**src/rtl/morse_pkg.sv**
```systemverilog
// Shared types and constants for the Morse symbol transmitter.
// letter_to_code packs {len[2:0], code[4:0]}; code bit0 is sent first, 1 = dash.
package morse_pkg;

    typedef enum logic [2:0] {
        ST_IDLE,
        ST_MARK,
        ST_SPACE,
        ST_LGAP,
        ST_WGAP
    } state_t;

    localparam int DEF_UNIT_CYCLES      = 25_000_000;
    localparam int DEF_MAX_LEN          = 5;
    localparam int DEF_DASH_UNITS       = 3;
    localparam int DEF_GAP_UNITS        = 1;
    localparam int DEF_LETTER_GAP_UNITS = 3;
    localparam int DEF_WORD_GAP_UNITS   = 7;

    function automatic logic [7:0] letter_to_code(input logic [7:0] ascii);
        logic [7:0] ch;
        logic [7:0] res;
        ch  = (ascii >= 8'h61 && ascii <= 8'h7a) ? ascii - 8'h20 : ascii;
        res = 8'h00;
        case (ch)
            "A": res = {3'd2, 5'b00010};
            "B": res = {3'd4, 5'b00001};
            "C": res = {3'd4, 5'b00101};
            "D": res = {3'd3, 5'b00001};
            "E": res = {3'd1, 5'b00000};
            "F": res = {3'd4, 5'b00100};
            "G": res = {3'd3, 5'b00011};
            "H": res = {3'd4, 5'b00000};
            "I": res = {3'd2, 5'b00000};
            "J": res = {3'd4, 5'b01110};
            "K": res = {3'd3, 5'b00101};
            "L": res = {3'd4, 5'b00010};
            "M": res = {3'd2, 5'b00011};
            "N": res = {3'd2, 5'b00001};
            "O": res = {3'd3, 5'b00111};
            "P": res = {3'd4, 5'b00110};
            "Q": res = {3'd4, 5'b01011};
            "R": res = {3'd3, 5'b00010};
            "S": res = {3'd3, 5'b00000};
            "T": res = {3'd1, 5'b00001};
            "U": res = {3'd3, 5'b00100};
            "V": res = {3'd4, 5'b01000};
            "W": res = {3'd3, 5'b00110};
            "X": res = {3'd4, 5'b01001};
            "Y": res = {3'd4, 5'b01101};
            "Z": res = {3'd4, 5'b00011};
            "0": res = {3'd5, 5'b11111};
            "1": res = {3'd5, 5'b11110};
            "2": res = {3'd5, 5'b11100};
            "3": res = {3'd5, 5'b11000};
            "4": res = {3'd5, 5'b10000};
            "5": res = {3'd5, 5'b00000};
            "6": res = {3'd5, 5'b00001};
            "7": res = {3'd5, 5'b00011};
            "8": res = {3'd5, 5'b00111};
            "9": res = {3'd5, 5'b01111};
            default: res = 8'h00;
        endcase
        return res;
    endfunction

endpackage

```
**src/rtl/morse_unit_timer.sv**
```systemverilog
// Free-running unit timer: counts 0..UNIT_CYCLES-1 while enabled, pulses unit_tick on the last count.
// Held at zero when disabled or cleared so every phase starts on a fresh unit boundary.
module morse_unit_timer #(
    parameter int UNIT_CYCLES = 25_000_000
) (
    input  logic clk,
    input  logic reset_n,
    input  logic clr,
    input  logic en,
    output logic unit_tick
);

    localparam int CW = $clog2(UNIT_CYCLES);

    logic [CW-1:0] count_q;
    logic [CW-1:0] count_d;
    logic          last;

    always_comb begin
        last    = (count_q == CW'(UNIT_CYCLES - 1));
        count_d = count_q + CW'(1);
        if (clr || !en || last) begin
            count_d = '0;
        end
    end

    assign unit_tick = en && last;

    always_ff @(posedge clk or negedge reset_n) begin
        if (!reset_n) begin
            count_q <= '0;
        end else begin
            count_q <= count_d;
        end
    end

endmodule

```
**src/rtl/morse_sym_tx.sv**
```systemverilog
// Morse symbol transmitter: takes one dot/dash pattern per handshake and drives light_on
// with unit-exact mark, element gap, letter gap and word gap timing.
//
// state   | meaning
// IDLE    | ready for a symbol, light off, timer held
// MARK    | light on for one element (1 unit dot, DASH_UNITS dash)
// SPACE   | gap between elements of one symbol
// LGAP    | trailing gap after last element; done on its final cycle
// WGAP    | word gap for a zero-length symbol; done on its final cycle
module morse_sym_tx
    import morse_pkg::*;
#(
    parameter int UNIT_CYCLES      = DEF_UNIT_CYCLES,
    parameter int MAX_LEN          = DEF_MAX_LEN,
    parameter int DASH_UNITS       = DEF_DASH_UNITS,
    parameter int GAP_UNITS        = DEF_GAP_UNITS,
    parameter int LETTER_GAP_UNITS = DEF_LETTER_GAP_UNITS,
    parameter int WORD_GAP_UNITS   = DEF_WORD_GAP_UNITS
) (
    input  logic                             clk,
    input  logic                             reset_n,
    input  logic                             sym_valid,
    input  logic [MAX_LEN-1:0]               sym_code,
    input  logic [$clog2(MAX_LEN+1)-1:0]     sym_len,
    output logic                             sym_ready,
    input  logic                             abort,
    output logic                             light_on,
    output logic                             busy,
    output logic                             done,
    output logic                             unit_tick
);

    localparam int LW = $clog2(MAX_LEN + 1);
    localparam int UW = $clog2(DASH_UNITS + GAP_UNITS + LETTER_GAP_UNITS + WORD_GAP_UNITS + 1);

    state_t             state_q, state_d;
    logic [MAX_LEN-1:0] code_q, code_d;
    logic [LW-1:0]      elem_q, elem_d;
    logic [UW-1:0]      units_q, units_d;
    logic               light_q, light_d;
    logic               ready_q, ready_d;
    logic [LW-1:0]      len_clamped;
    logic               tick;
    logic               phase_end;
    logic               timer_clr;

    morse_unit_timer #(
        .UNIT_CYCLES(UNIT_CYCLES)
    ) u_timer (
        .clk      (clk),
        .reset_n  (reset_n),
        .clr      (timer_clr),
        .en       (state_q != ST_IDLE),
        .unit_tick(tick)
    );

    // units_q holds the remaining ticks minus one, so the phase ends on the tick where it is zero
    always_comb begin
        state_d     = state_q;
        code_d      = code_q;
        elem_d      = elem_q;
        units_d     = units_q;
        light_d     = light_q;
        len_clamped = (sym_len > LW'(MAX_LEN)) ? LW'(MAX_LEN) : sym_len;
        phase_end   = tick && (units_q == '0);
        timer_clr   = phase_end;

        if (abort) begin
            state_d   = ST_IDLE;
            code_d    = '0;
            elem_d    = '0;
            units_d   = '0;
            light_d   = 1'b0;
            timer_clr = 1'b1;
        end else begin
            case (state_q)
                ST_IDLE: begin
                    if (sym_valid) begin
                        code_d = sym_code;
                        elem_d = len_clamped;
                        if (len_clamped == '0) begin
                            state_d = ST_WGAP;
                            units_d = UW'(WORD_GAP_UNITS - 1);
                            light_d = 1'b0;
                        end else begin
                            state_d = ST_MARK;
                            units_d = sym_code[0] ? UW'(DASH_UNITS - 1) : '0;
                            light_d = 1'b1;
                        end
                    end
                end
                ST_MARK: begin
                    if (phase_end) begin
                        code_d  = code_q >> 1;
                        elem_d  = elem_q - LW'(1);
                        light_d = 1'b0;
                        if (elem_q > LW'(1)) begin
                            state_d = ST_SPACE;
                            units_d = UW'(GAP_UNITS - 1);
                        end else begin
                            state_d = ST_LGAP;
                            units_d = UW'(LETTER_GAP_UNITS - 1);
                        end
                    end else if (tick) begin
                        units_d = units_q - UW'(1);
                    end
                end
                ST_SPACE: begin
                    if (phase_end) begin
                        state_d = ST_MARK;
                        units_d = code_q[0] ? UW'(DASH_UNITS - 1) : '0;
                        light_d = 1'b1;
                    end else if (tick) begin
                        units_d = units_q - UW'(1);
                    end
                end
                ST_LGAP, ST_WGAP: begin
                    if (phase_end) begin
                        state_d = ST_IDLE;
                        code_d  = '0;
                        elem_d  = '0;
                        units_d = '0;
                    end else if (tick) begin
                        units_d = units_q - UW'(1);
                    end
                end
                default: begin
                    state_d = ST_IDLE;
                    light_d = 1'b0;
                end
            endcase
        end
        ready_d = (state_d == ST_IDLE);
    end

    always_ff @(posedge clk or negedge reset_n) begin
        if (!reset_n) begin
            state_q <= ST_IDLE;
            code_q  <= '0;
            elem_q  <= '0;
            units_q <= '0;
            light_q <= 1'b0;
            ready_q <= 1'b1;
        end else begin
            state_q <= state_d;
            code_q  <= code_d;
            elem_q  <= elem_d;
            units_q <= units_d;
            light_q <= light_d;
            ready_q <= ready_d;
        end
    end

    assign sym_ready = ready_q;
    assign busy      = ~ready_q;
    assign light_on  = light_q;
    assign unit_tick = tick;
    // an abort landing on the last gap cycle suppresses the completion pulse
    assign done      = phase_end && !abort && (state_q == ST_LGAP || state_q == ST_WGAP);

endmodule

```
**config.mk**
```make
export PLATFORM = ihp-sg13g2
export DESIGN_NAME = morse_sym_tx
export DESIGN_NICKNAME = d
export VERILOG_FILES = /design/src/rtl/morse_pkg.sv /design/src/rtl/morse_unit_timer.sv /design/src/rtl/morse_sym_tx.sv
export SDC_FILE = /design/constraint.sdc
export NUM_CORES = 1
export LEC_CHECK = 0
export ABC_AREA = 1
export BUFFER_PORTS_ARGS = -buffer_cell sg13g2_buf_4
export CELL_PAD_IN_SITES_DETAIL_PLACEMENT = 0
export CELL_PAD_IN_SITES_GLOBAL_PLACEMENT = 1
export CORE_MARGIN = 20
export CORE_UTILIZATION = 40
export DETAILED_ROUTE_END_ITERATION = 10
export PLACE_DENSITY = 0.84
export SKIP_CTS_REPAIR_TIMING = 1
export SLEW_MARGIN = 40
export SYNTH_ARGS = -nofsm -noshare
export SYNTH_HDL_FRONTEND = slang
export SYNTH_HIERARCHICAL = 1
export SYNTH_SLANG_ARGS = --single-unit
```
**constraint.sdc**
```tcl
create_clock -name clk -period 1.8 [get_ports clk]
set_input_delay 0.09 -clock clk [delete_from_list [all_inputs] [get_ports clk]]
set_output_delay 0.09 -clock clk [all_outputs]
set_load 0.03 [all_outputs]
```
* Word-level counts from Yosys, hierarchy flattened
Index checks and enable logic that the tools add are counted.
** Word-level totals
- Flip-flop bits (word level) :: 42
- Input port bits :: 12
- Output and inout port bits :: 5
- Logic and storage cells :: 81
** Cells by class
- Add/subtract/negate cells :: 3
- Order comparisons :: 2
- Equality and inequality tests :: 10
- Mux-type cells :: 38
- Bitwise logic cells :: 1
- Reduce and logical (&&, ||, !) cells :: 20
** Operator list (count)
- two-way mux 3 bit :: 12
- adder 25 x 1 -> 25 bit, second input constant :: 1
- == test 25 bit, second input constant :: 1
- two-way mux 25 bit :: 1
- two-way mux 4 bit :: 6
- two-way mux 5 bit :: 4
- case mux 4 bit (4 select lines) :: 1
- case mux 5 bit (3 select lines) :: 1
- inequality test 3 bit, second input constant :: 4
- case mux 3 bit (4 select lines) :: 1
- zero test 3 bit :: 3
- case mux 3 bit (3 select lines) :: 1
- AND reduction 4 bit :: 2
- two-way mux 1 bit :: 7
- == test 3 x 2 -> 1 bit, second input constant :: 2
- two-way mux 2 bit :: 3
- nonzero test 5 bit :: 1
- logical AND 1 bit :: 4
- zero test 4 bit :: 1
- case mux 1 bit (4 select lines) :: 1
- nonzero test 4 bit :: 1
- subtractor 4 x 1 -> 4 bit, second input constant :: 1
- == test 3 x 1 -> 1 bit, second input constant :: 1
- == test 3 bit, second input constant :: 1
- other kinds (10) :: 13

* Longest topological paths before layout
Gate-level depths: netlist (run 1).
- Word-level depth :: 8
- Depth in mapped cells :: 17
- Mapped depth without buffers :: 16

* By module
The synthesis (run 1) kept the hierarchy.
** By module, submodules not included
- morse_unit_timer :: times used 1, cells each 138, area an instance 2168.2 um2, seq. area each 1224.7 um2
- morse_sym_tx :: times used 1, cells each 171, area an instance 2062.9 um2, seq. area each 832.8 um2

* Least setup slack after synthesis (run 1)
No wires, ideal clock.
- Path kind :: register -> register
- Start :: register u_timer.count_q[2]
- End :: register u_timer.count_q[9]
- Setup time :: 0.129 ns
- Arrival time :: 1.853 ns
- Slack :: -0.182 ns
- Cell stages (with the launch flop) :: 17
- Buffers on the path :: 2
- Period minus slack after synthesis :: 1.982 ns
- Cells stage by stage :: dfrbpq_1 -> inv_8 -> nor3_2 -> nand2_1 -> inv_1 -> nand2_1 -> nor3_1 -> and2_1 -> inv_2 -> nor3_2 -> nand3_1 -> buf_4 -> nand2_1 -> nor3_1 -> inv_1 -> buf_1 -> nor3_1
** Between the ends
- Longest elaborated chain between the ends :: 7
- Elaborated cells between the ends (all ways) :: 8
- Those cells by class :: 1 x add/sub; 1 x eq/ne; 2 x mux; 4 x reduce/logical
** Ends and longest elaborated chain
- start, declared :: line morse_unit_timer.sv:15 : logic [CW-1:0] count_q;
- start signal, assigned :: line morse_unit_timer.sv:33 : count_q <= count_d;
- == test 25 bit :: line morse_unit_timer.sv:20 : last = (count_q == CW'(UNIT_CYCLES - 1));
- logical AND 1 bit :: line morse_unit_timer.sv:27 : assign unit_tick = en && last;
- via unit_tick :: line morse_sym_tx.sv:30 : output logic unit_tick
- logical AND 1 bit :: line morse_sym_tx.sv:65 : phase_end = tick && (units_q == '0);
- two-way mux 1 bit :: line morse_sym_tx.sv:68 : if (abort) begin
- via timer_clr :: line morse_sym_tx.sv:45 : logic timer_clr;
- logical OR 1 bit (2 in series) :: line morse_unit_timer.sv:22 : if (clr || !en || last) begin
- two-way mux 25 bit :: line morse_unit_timer.sv:22
- via u_timer.count_d[9] :: line morse_unit_timer.sv:16 : logic [CW-1:0] count_d;
The timed path passes the listed nets, and every way through them passes these cells.
A chain may end at the register's enable or synchronous reset.

* Worst setup path after layout (run 1)
- Start :: register u_timer.count_q[0]
- End :: output done
** Between the ends
- Longest elaborated chain between the ends :: 5
** Ends and longest elaborated chain
- == test 25 bit :: line morse_unit_timer.sv:20
- logical AND 1 bit :: line morse_unit_timer.sv:27
- logical AND 1 bit :: line morse_sym_tx.sv:65
- logical AND 1 bit (2 in series) :: line morse_sym_tx.sv:159 : assign done = phase_end && !abort && (state_q == ST_LGAP || state_q == ST_WGAP);
- end, declared :: line morse_sym_tx.sv:29 : output logic done,
No other way between the ends.

==> results of run 1 <==
==> kinds of logic after synthesis <==
group           after synthesis  share of synthesized area, %
compound gates               26                          5.75
xor+xnor                      3                          1.03
buf+inv                      52                          7.50
flops                        42                          48.6
simple gates                186                          37.1
==> placed cells by master, fill, tap and decap left out, types with 2 or more instances in the layout <==
master and count:
xnor2_1 2, buf_8 5, nand2_1 42, inv_1 49
nor2_1 59, nor3_1 32, nor2b_1 7, dfrbpq_1 39
buf_1 29, nand4_1 6, nand2b_1 5, dfrbpq_2 3
nor4_2 2, buf_4 27, nor3_2 7, buf_2 2
nand2_2 7, nand3_1 12, nor2_2 3, o21ai_1 14
inv_2 3, a21oi_1 10
==> registers in the layout, indices dropped and copies added (netlist names) <==
name,flops
units_q,4
light_on,1
u_timer/count_q,25
state_q,3
elem_q,3
code_q,5
sym_ready,1
==> synth_stat cells <==
cell type / instances / area (µm²)
a21oi_1: 10 / 90.7
a21oi_2: 1 / 14.5
a22oi_1: 1 / 10.8
and2_1: 2 / 18.1
buf_1: 2 / 14.5
buf_2: 2 / 18.1
buf_4: 1 / 14.5
dfrbpq_1: 42 / 2060
inv_1: 45 / 245
inv_2: 1 / 7.26
inv_8: 1 / 18.1
nand2_1: 46 / 334
nand2_2: 3 / 32.7
nand2b_1: 5 / 45.4
nand3_1: 12 / 109
nand3b_1: 1 / 12.7
nand4_1: 6 / 65.3
nor2_1: 61 / 443
nor2_2: 1 / 10.9
nor2b_1: 7 / 63.5
nor2b_2: 1 / 12.7
nor3_1: 34 / 308
nor3_2: 5 / 81.6
nor4_1: 1 / 10.9
nor4_2: 1 / 21.8
o21ai_1: 14 / 127
xnor2_1: 2 / 29.0
xor2_1: 1 / 14.5
==> how the worst max path moves through the flow <==
stage,end,slack (ns),cells after the start
finish,done,0.12,14
global route,code_q[3],-0.04,18
CTS,done,-0.16,14
detailed placement,units_q[1],-0.03,16
global placement,code_q[3],0.04,13
floorplan,u_timer/count_q[9],0.005,16
==> layout make-up <==
type | count | share of cell area [%]
clock buffers | 9 | 2.61
clock inverters | 6 | 0.651
inverters | 47 | 5.47
multi-input cells | 215 | 38.0
flip-flops and latches | 42 | 41.2
repair buffers | 54 | 12.1
==> power by group through the flow <==
| stage | logic [mW] | clock network, mW | registers [mW] |
|---|---|---|---|
| 6_report | 0.214 | 0.408 | 1.35 |
| 5_1_grt | 0.243 | 0.458 | 1.35 |
| 4_1_cts | 0.198 | 0.423 | 1.35 |
| 3_5_place_dp | 0.197 | 0 | 1.37 |
| 3_3_place_gp | 0.197 | 0 | 1.37 |
| 2_1_floorplan | 0.115 | 0 | 1.37 |
==> critical path, stage by stage (launching register included) <==
cell	delay, ns
dfrbpq_2	0.20
nand2_2	0.06
nor3_2	0.13
nand2_2	0.07
inv_2	0.05
nand2_2	0.06
nor3_2	0.09
and2_2	0.14
inv_2	0.03
nor3_2	0.07
nand3_1	0.10
buf_2	0.12
buf_4	0.09
nor2_2	0.07
buf_8	0.09
==> routing by layer <==
layer / wire, µm / global-route usage [%]
Metal2: 3830 / 12.6
Metal3: 3140 / 8.11
Metal5: 0 / 0
Metal4: 113 / 0
==> through the flow <==
step           setup slack, ns  power (mW)  instance area [µm²]  utilization (%)
6_report                 0.120        1.97                 5010             49.9
3_5_place_dp           -0.0348        1.56                 4680             46.6
4_1_cts                 -0.155        1.97                 4840             48.2
5_1_grt                -0.0391        2.06                 5010             49.9
2_1_floorplan          0.00461        1.48                 4250                -
3_3_place_gp            0.0414        1.56                 4680             46.6
==> flow_summary.yaml, run 1 <==
setup_path:
  path_max_fanout: 6
  crit_path_end_kind: "primary output"
  start_kind: "flip-flop"
  cp.required_ns: 1.71
  cp.arrival_ns: 1.59
  regToRegStartpoint: "u_timer/count_q[0]"
  r2r_cells: 18
  cp-startpoint: "u_timer/count_q[0]"
  rrSetupSlack_ns: 0.13
  critical_path_class: "flip-flop to primary output"
  reg2reg_to: "elem_q[1]"
drt:
  first_iter_violations: 100
  vias: 2098
  drt-total-wl_um: 7080
  drc: 0
  wl_per_cell_um: 19.0
  firstDrtPassIters: 5
  detail-route-antenna-nets: 0
  routed_via_density: 5.62
worst_hold_path:
  hp-class: "input port to asynchronous set/reset pin"
global_routing:
  grt_max_degree: 9
  antenna_found_initial: 0
  grt_pass1_wl_um: 11800
  gr-total-overflow: 0
  grt_pass1_vias: 2119
  grtUsageTotal_pct: 5.04
layout:
  fin_nets: 381
  drive_gt1_share_pct: 16.9
  multiInputGateArea_um2: 1910
  fillers: 636
  antenna_cells: 0
  instances_no_fill: 373
  syn2layout_area_growth_pct: 18.5
  regArea_um2: 2060
timing:
  whs_ns: 0.0528
  layout_min_cycle_time_ns: 1.68
  drv_slew: 0
  finalHoldViolations: 0
  setup_viol: 0
  clock_skew_ns: 0.00441
  tns_ns: 0
  finalCritPeriodShare_pct: 93.4
  tightest_slew_ns: 0.312
  fmax_mhz: 595
  fanout_violations: 0
  max-slew-margin-rel_pct: 87.6
place:
  dp_hpwl_um: 5420
  numPortBuffers: 16
  placed_cells: 348
  gp_congestion: 0.468
floorplan:
  die_y_um: 143
  core_area_um2: 10000
  rows: 26
  floorplan.die_area_um2: 20400
  n_tap_cell: 0
  die_x_um: 143
  ios: 17
  start_util_pct: 42.1
cts:
  cts_buffers: 9
  cts.sinks: 42
  cts_tree: "built"
  cts_max_level: 3
  clk_path_buf_depth: 2
  clk_latency_ns: 0.22
  path_clk_slew_ns: 0.04
  cts.root.buffer_cell: "buf_4"
yosys:
  syn_area_um2: 4230
  ys_ff_latch: 42
  ys_warn_count: 4
  yosysUniqueCellTypes: 28
  seq_area_frac_synth_pct: 48.6
  synth.avg_cell_area_um2: 13.7
  synth_fp_nets: 321
  syn_inst: 309
power_and_ir_drop:
  power.switching_uw: 354
  switching_share_pct: 18.0
  power_per_cell_area_nw_per_um2: 394
  power_leakage_nw: 328
  combinationalPowerShare_pct: 10.8
  worst_ir_drop_vdd_mv: 6.14
  power.share.clock_pct: 20.7
  power_frac_seq_pct: 68.5
  power.internal_mw: 1.62
flow_run:
  drv_cap: 0
run_status:
  status: "completed"
Note: power is estimated with default switching activity, not from simulation.
==> run 2, diff against run 1 <==
--- a/config.mk
+++ b/config.mk
@@ -9,10 +9,11 @@
 export BUFFER_PORTS_ARGS = -buffer_cell sg13g2_buf_4
 export CELL_PAD_IN_SITES_DETAIL_PLACEMENT = 0
 export CELL_PAD_IN_SITES_GLOBAL_PLACEMENT = 1
+export CORE_ASPECT_RATIO = 1.5
 export CORE_MARGIN = 20
-export CORE_UTILIZATION = 40
+export CORE_UTILIZATION = 42
 export DETAILED_ROUTE_END_ITERATION = 10
-export PLACE_DENSITY = 0.84
+export PLACE_DENSITY = 0.87
 export SKIP_CTS_REPAIR_TIMING = 1
 export SLEW_MARGIN = 40
 export SYNTH_ARGS = -nofsm -noshare
==> run 2 against run 1 <==
  * Final area decreased by 0.94%
  * Clock skew rose by 0.0042 ns
  * Non-clock buffer count down 7
  * Via count grew 0.76%
  * Total power about the same
==> flow_summary.yaml, run 2 (synthesized netlist as in run 1, its figures left out) <==
run_status:
  status: "completed"
timing:
  fmax_mhz: 586
  rsz0062_at_grt: "yes"
  max-slew-margin-rel_pct: 87.2
  layout_min_cycle_time_ns: 1.71
  setup_ws_ns: 0.0925
  finalCritPeriodShare_pct: 94.9
  setup_viol: 0
  finalHoldViolations: 0
  clock_skew_ns: 0.00860
  fanout_violations: 0
  tightest_slew_ns: 0.321
  drv_slew: 0
cts:
  cts_max_level: 3
  cts.sinks: 42
  path_clk_slew_ns: 0.04
  clk_path_buf_depth: 2
  cts_buffers: 9
  clk_latency_ns: 0.23
  cts_tree: "built"
  cts.root.buffer_cell: "buf_4"
place:
  post-place-ws_ns: -0.00192
  numPortBuffers: 16
  dp_hpwl_um: 5770
  gp_congestion: 0.497
layout:
  largest_reg_flops: 25
  drive_gt1_share_pct: 18.9
  fin_nets: 374
  final_common_cell: "nor2_1"
  utilization_pct: 51.9
  fillers: 593
  reg_top3: "u_timer/count_q: 25 flops, code_q: 5 flops, units_q: 4 flops"
  most-common-layout-cells: "nor2_1, inv_1, nand2_1, dfrbpq_1, nor3_1"
  syn2layout_area_growth_pct: 17.4
  top_register: "u_timer/count_q"
  antenna_cells: 0
drt:
  detail-route-antenna-nets: 0
  routed.top_layer: "Metal4"
  routed_via_density: 5.78
  vias: 2114
  first_iter_violations: 95
  firstDrtPassIters: 4
  wl_per_cell_um: 20.6
  drt-total-wl_um: 7530
  drc: 0
  wl_metal4_um: 234
  wl_metal2_um: 4610
  routed-wl-metal3_um: 2690
floorplan:
  die_y_um: 163
  n_tap_cell: 0
  rows: 31
  floorplan.die_area_um2: 19900
  die_x_um: 122
  ios: 17
  core_area_um2: 9560
  start_util_pct: 44.3
setup_path:
  cp.required_ns: 1.91
  crit_chain: "nand3_1 > inv_1 > nand4_1 > nor3_2 > and2_2 > inv_2 > nor3_2 > nand3_1 > buf_4 > buf_1 > nand2_2 > nand2_2 > buf_4 > nor3_1 > nor2_1"
  crit_path_end_kind: "flip-flop"
  rrSetupSlack_ns: 0.09
  regToRegStartpoint: "u_timer/count_q[18]"
  critical_path_class: "flip-flop to flip-flop"
  cp.arrival_ns: 1.82
  critPathSlowestCell: "dfrbpq_2"
  path_max_fanout: 8
  cp-startpoint: "u_timer/count_q[18]"
  slowest_delay_ns: 0.20
  start_kind: "flip-flop"
power_and_ir_drop:
  power_frac_seq_pct: 68.6
  power.total_mw: 1.97
  switching_share_pct: 18.4
  power.share.clock_pct: 21.0
  combinationalPowerShare_pct: 10.4
  worst_ir_drop_vdd_mv: 3.12
  power_per_cell_area_nw_per_um2: 397
  power.internal_mw: 1.61
  power.switching_uw: 362
  power_leakage_nw: 302
global_routing:
  grtUsageTotal_pct: 5.48
  grt_pass1_wl_um: 12200
  antenna_found_initial: 0
  grt_pass1_vias: 2061
  grt_max_degree: 9
  gr-total-overflow: 0
worst_hold_path:
  hp-class: "input port to flip-flop"
  holdCritStartpoint: "sym_valid"
flow_run:
  drv_cap: 0
run 2: cell count changes in the layout (fill, tap and decap cells not counted), moves of 2 or more:
cell	change
nor3_2	+4
buf_8	-2
buf_2	+4
nor3_1	-4
buf_1	-9
run 2: worst max-delay path: cells and delay by family (launching register included):
family	cells	cell delay, ns
simple gates	10	1.02
flops	1	0.20
buf+inv	5	0.39
run 2: worst paths after layout:
path                                  endpoint  depth (start not counted)
setup / recovery                     elem_q[0]                         15
hold / removal                      state_q[2]                          3
setup reg to reg                     elem_q[0]                         15
hold reg to reg             u_timer/count_q[0]                          1
max in group asynchronous  u_timer/count_q[24]                          3
min in group asynchronous            code_q[3]                          1
run 2: power by group through the flow:
stage                     Sequential, mW  Combinational, mW  Clock, mW
after CTS                           1.35              0.188      0.432
after floorplan                     1.37              0.115          0
after global routing                1.35              0.227      0.467
after global placement              1.37              0.186          0
final                               1.35              0.205      0.414
after detailed placement            1.37              0.187          0
run 2: layout make-up:
class | count | area, µm² | share of cell area (%)
sequential | 42 | 2060 | 41.6
multi-input combinational | 215 | 1930 | 38.9
timing repair buffer | 47 | 532 | 10.7
inverter | 47 | 272 | 5.48
clock buffer | 9 | 131 | 2.63
clock inverter | 6 | 32.7 | 0.658
run 2: per-stage QoR:
step | TNS [ns] | area [µm²] | instances | hold WS (ns)
detailed placement | -0.00335 | 4600 | 343 | 0.278
floorplan | 0 | 4250 | 309 | 0.187
global route | -0.375 | 4970 | 366 | 0.0512
CTS | -0.245 | 4770 | 358 | 0.0421
global placement | 0 | 4600 | 343 | 0.276
finish | 0 | 4970 | 366 | 0.0574
run 2: layer usage:
layer,track usage [%],vias to the layer above
Metal5,0,-
Metal3,7.36,45
Metal1,-,1129
Metal4,0,0
Metal2,15.4,940
==> run 3, diff against run 2 <==
--- a/config.mk
+++ b/config.mk
@@ -13,10 +13,10 @@
 export CORE_MARGIN = 20
 export CORE_UTILIZATION = 42
 export DETAILED_ROUTE_END_ITERATION = 10
+export GPL_ROUTABILITY_DRIVEN = 0
 export PLACE_DENSITY = 0.87
 export SKIP_CTS_REPAIR_TIMING = 1
 export SLEW_MARGIN = 40
 export SYNTH_ARGS = -nofsm -noshare
 export SYNTH_HDL_FRONTEND = slang
-export SYNTH_HIERARCHICAL = 1
 export SYNTH_SLANG_ARGS = --single-unit
==> run 3 against run 2 <==
  * Final area decreased by 1.9%
  * Core utilization decreased by 0.97 points
  * Clock power about the same
  * Synthesized cell count decreased by 3.6%
  * Cell count decreased by 1.6%
  * Register-to-register slack about the same
  * Area after synthesis decreased by 0.39%
  * Sequential power increased by 3%
  * Count of clock-buffer cells in the layout unchanged
  * First-iteration DRC count increased by 17%
==> flow_summary.yaml, run 3 <==
global_routing:
  grt_max_degree: 9
  grt_pass1_vias: 1885
  grt_pass1_wl_um: 11400
  antenna_found_initial: 0
  grtUsageTotal_pct: 5.20
  gr-total-overflow: 0
layout:
  reg_top3: "u_timer.count_q: 25 flops, code_q: 5 flops, units_q: 4 flops"
  antenna_cells: 0
  largest_reg_flops: 25
  fillers: 599
  final_common_cell: "inv_1"
  top_register: "u_timer.count_q"
  fin_nets: 368
  finalInstanceArea_um2: 4870
  drive_gt1_share_pct: 16.1
  most-common-layout-cells: "inv_1, nand2_1, nor2_1, dfrbpq_1, buf_1"
  syn2layout_area_growth_pct: 15.6
power_and_ir_drop:
  power_leakage_nw: 306
  power_per_cell_area_nw_per_um2: 422
  switching_share_pct: 19.8
  power_frac_seq_pct: 67.5
  power.switching_uw: 407
  combinationalPowerShare_pct: 12.5
  power.internal_mw: 1.65
  power.share.clock_pct: 20.1
  worst_ir_drop_vdd_mv: 5.90
yosys:
  syn_inst: 298
  synth.area.top_cells: "dfrbpq_1, nand2_1, nor2_1"
  yosysUniqueCellTypes: 27
  syn_area_um2: 4210
  yosysMostFrequentCell: "inv_1"
  synthFlopType: "dfrbpq_1"
  synth.avg_cell_area_um2: 14.1
  netlist.area_leader.share_pct: 48.8
  ys_warn_count: 1
  yosys.area.top_type: "dfrbpq_1"
  ys_ff_latch: 42
  seq_area_frac_synth_pct: 48.8
  synth_top_cells_by_count: "inv_1, nand2_1, nor2_1, dfrbpq_1, nor3_1"
  synth_fp_nets: 310
timing:
  finalHoldViolations: 0
  fanout_violations: 0
  layout_min_cycle_time_ns: 1.72
  setup_ws_ns: 0.0835
  rsz0062_at_grt: "yes"
  fmax_mhz: 583
  whs_ns: 0.0466
  setup_viol: 0
  max-slew-margin-rel_pct: 91.2
  clock_skew_ns: 0.00848
  finalCritPeriodShare_pct: 95.4
  drv_slew: 0
  tightest_slew_ns: 0.221
run_status:
  status: "completed"
place:
  dpl_cell_area_um2: 4500
  dp_hpwl_um: 5700
  numPortBuffers: 16
  post-place-ws_ns: 0.0847
drt:
  vias: 2090
  detail-route-antenna-nets: 0
  drt-total-wl_um: 7420
  wl_per_cell_um: 20.6
  wl_metal4_um: 205
  drc: 0
  wl_metal2_um: 4380
  routed-wl-metal3_um: 2830
  firstDrtPassIters: 4
  routed_via_density: 5.81
  first_iter_violations: 111
cts:
  clk_path_buf_depth: 2
  cts.sinks: 42
  cts_max_level: 3
  clk_latency_ns: 0.23
  cts.root.buffer_cell: "buf_4"
  cts_tree: "built"
  cts_buffers: 9
  path_clk_slew_ns: 0.05
setup_path:
  cp.required_ns: 1.89
  critical_path_class: "flip-flop to flip-flop"
  cp.arrival_ns: 1.81
  path_max_fanout: 4
  crit_path_end_kind: "flip-flop"
  start_kind: "flip-flop"
floorplan:
  rows: 31
  die_x_um: 122
  n_tap_cell: 0
  floorplan.die_area_um2: 19800
  die_y_um: 163
  ios: 17
  core_area_um2: 9560
  start_util_pct: 44.1
flow_run:
  drv_cap: 0
worst_hold_path:
  hp-class: "input port to asynchronous set/reset pin"
-- run 3: cell types whose count changed after synthesis, sizes merged, moves of 2 or more --
cell | previous run | this run
nor2 | 62 | 47
nor3 | 39 | 31
a22oi | 1 | 8
nand3 | 12 | 18
a21oi | 11 | 14
nand2 | 49 | 47
nand2b | 5 | 3
o21ai | 14 | 12
-- run 3: power groups by stage --
stage / registers [mW] / clock network (mW) / logic, mW
after floorplan: 1.40 / 0 / 0.153
after global placement: 1.40 / 0 / 0.236
after detailed placement: 1.40 / 0 / 0.240
after CTS: 1.39 / 0.421 / 0.239
after global routing: 1.39 / 0.458 / 0.283
final: 1.39 / 0.412 / 0.256
-- run 3: final timing paths --
check,startpoint,to,slack (ns),cells after the start
worst max-delay path,u_timer.count_q[0],code_q[0],0.08,12
worst min-delay path,reset_n,u_timer.count_q[8],0.05,1
worst max register to register,u_timer.count_q[0],code_q[0],0.08,12
worst min register to register,code_q[1],code_q[1],0.30,2
max in group asynchronous,reset_n,u_timer.count_q[21],1.22,3
min in group clk,sym_code[4],code_q[4],0.05,3
-- run 3: kinds of logic after synthesis --
logic type | Yosys count | synth area share, %
buffers and inverters | 51 | 7.75
AO/OA/AOI/OAI | 35 | 8.09
XOR/XNOR | 4 | 1.38
AND/OR/NAND/NOR | 166 | 34.0
flip-flops | 42 | 48.8
-- run 3: worst max-delay path, stage by stage, from the launching register on --
cell and delay, ns:
dfrbpq_2 0.20, nand3_1 0.14, nor3_2 0.18, nand2_2 0.12, inv_4 0.04, nand3_1 0.13
nor3_2 0.14, nand3_1 0.14, buf_1 0.11, a21oi_2 0.09, nand2_2 0.10, buf_2 0.11
o21ai_1 0.09
-- run 3: layout make-up --
type                            instances  area [µm²]  share of cell area, %
Clock buffer                            9         131                   2.68
Clock inverter                          6        32.7                  0.670
Inverter                               46         256                   5.25
Multi-Input combinational cell        205        1870                   38.3
Sequential cell                        42        2060                   42.3
Timing Repair Buffer                   52         526                   10.8
-- run 3: metrics by stage --
| step | power, mW | TNS (ns) | util, % | std cells |
|---|---|---|---|---|
| after floorplan | 1.55 | 0 | - | 298 |
| after global placement | 1.64 | 0 | 47.1 | 326 |
| after detailed placement | 1.64 | 0 | 47.1 | 326 |
| after CTS | 2.05 | -0.0595 | 48.8 | 341 |
| after global routing | 2.13 | -0.187 | 51.0 | 360 |
| final | 2.06 | 0 | 51.0 | 360 |
-- run 3: metal layers --
layer / vias to the layer above / track usage, % / part of all wire, %
Metal3: 42 / 7.29 / 38
Metal5: - / 0 / 0
Metal2: 923 / 14.3 / 59
Metal1: 1125 / - / -
Metal4: 0 / 0 / 2.8
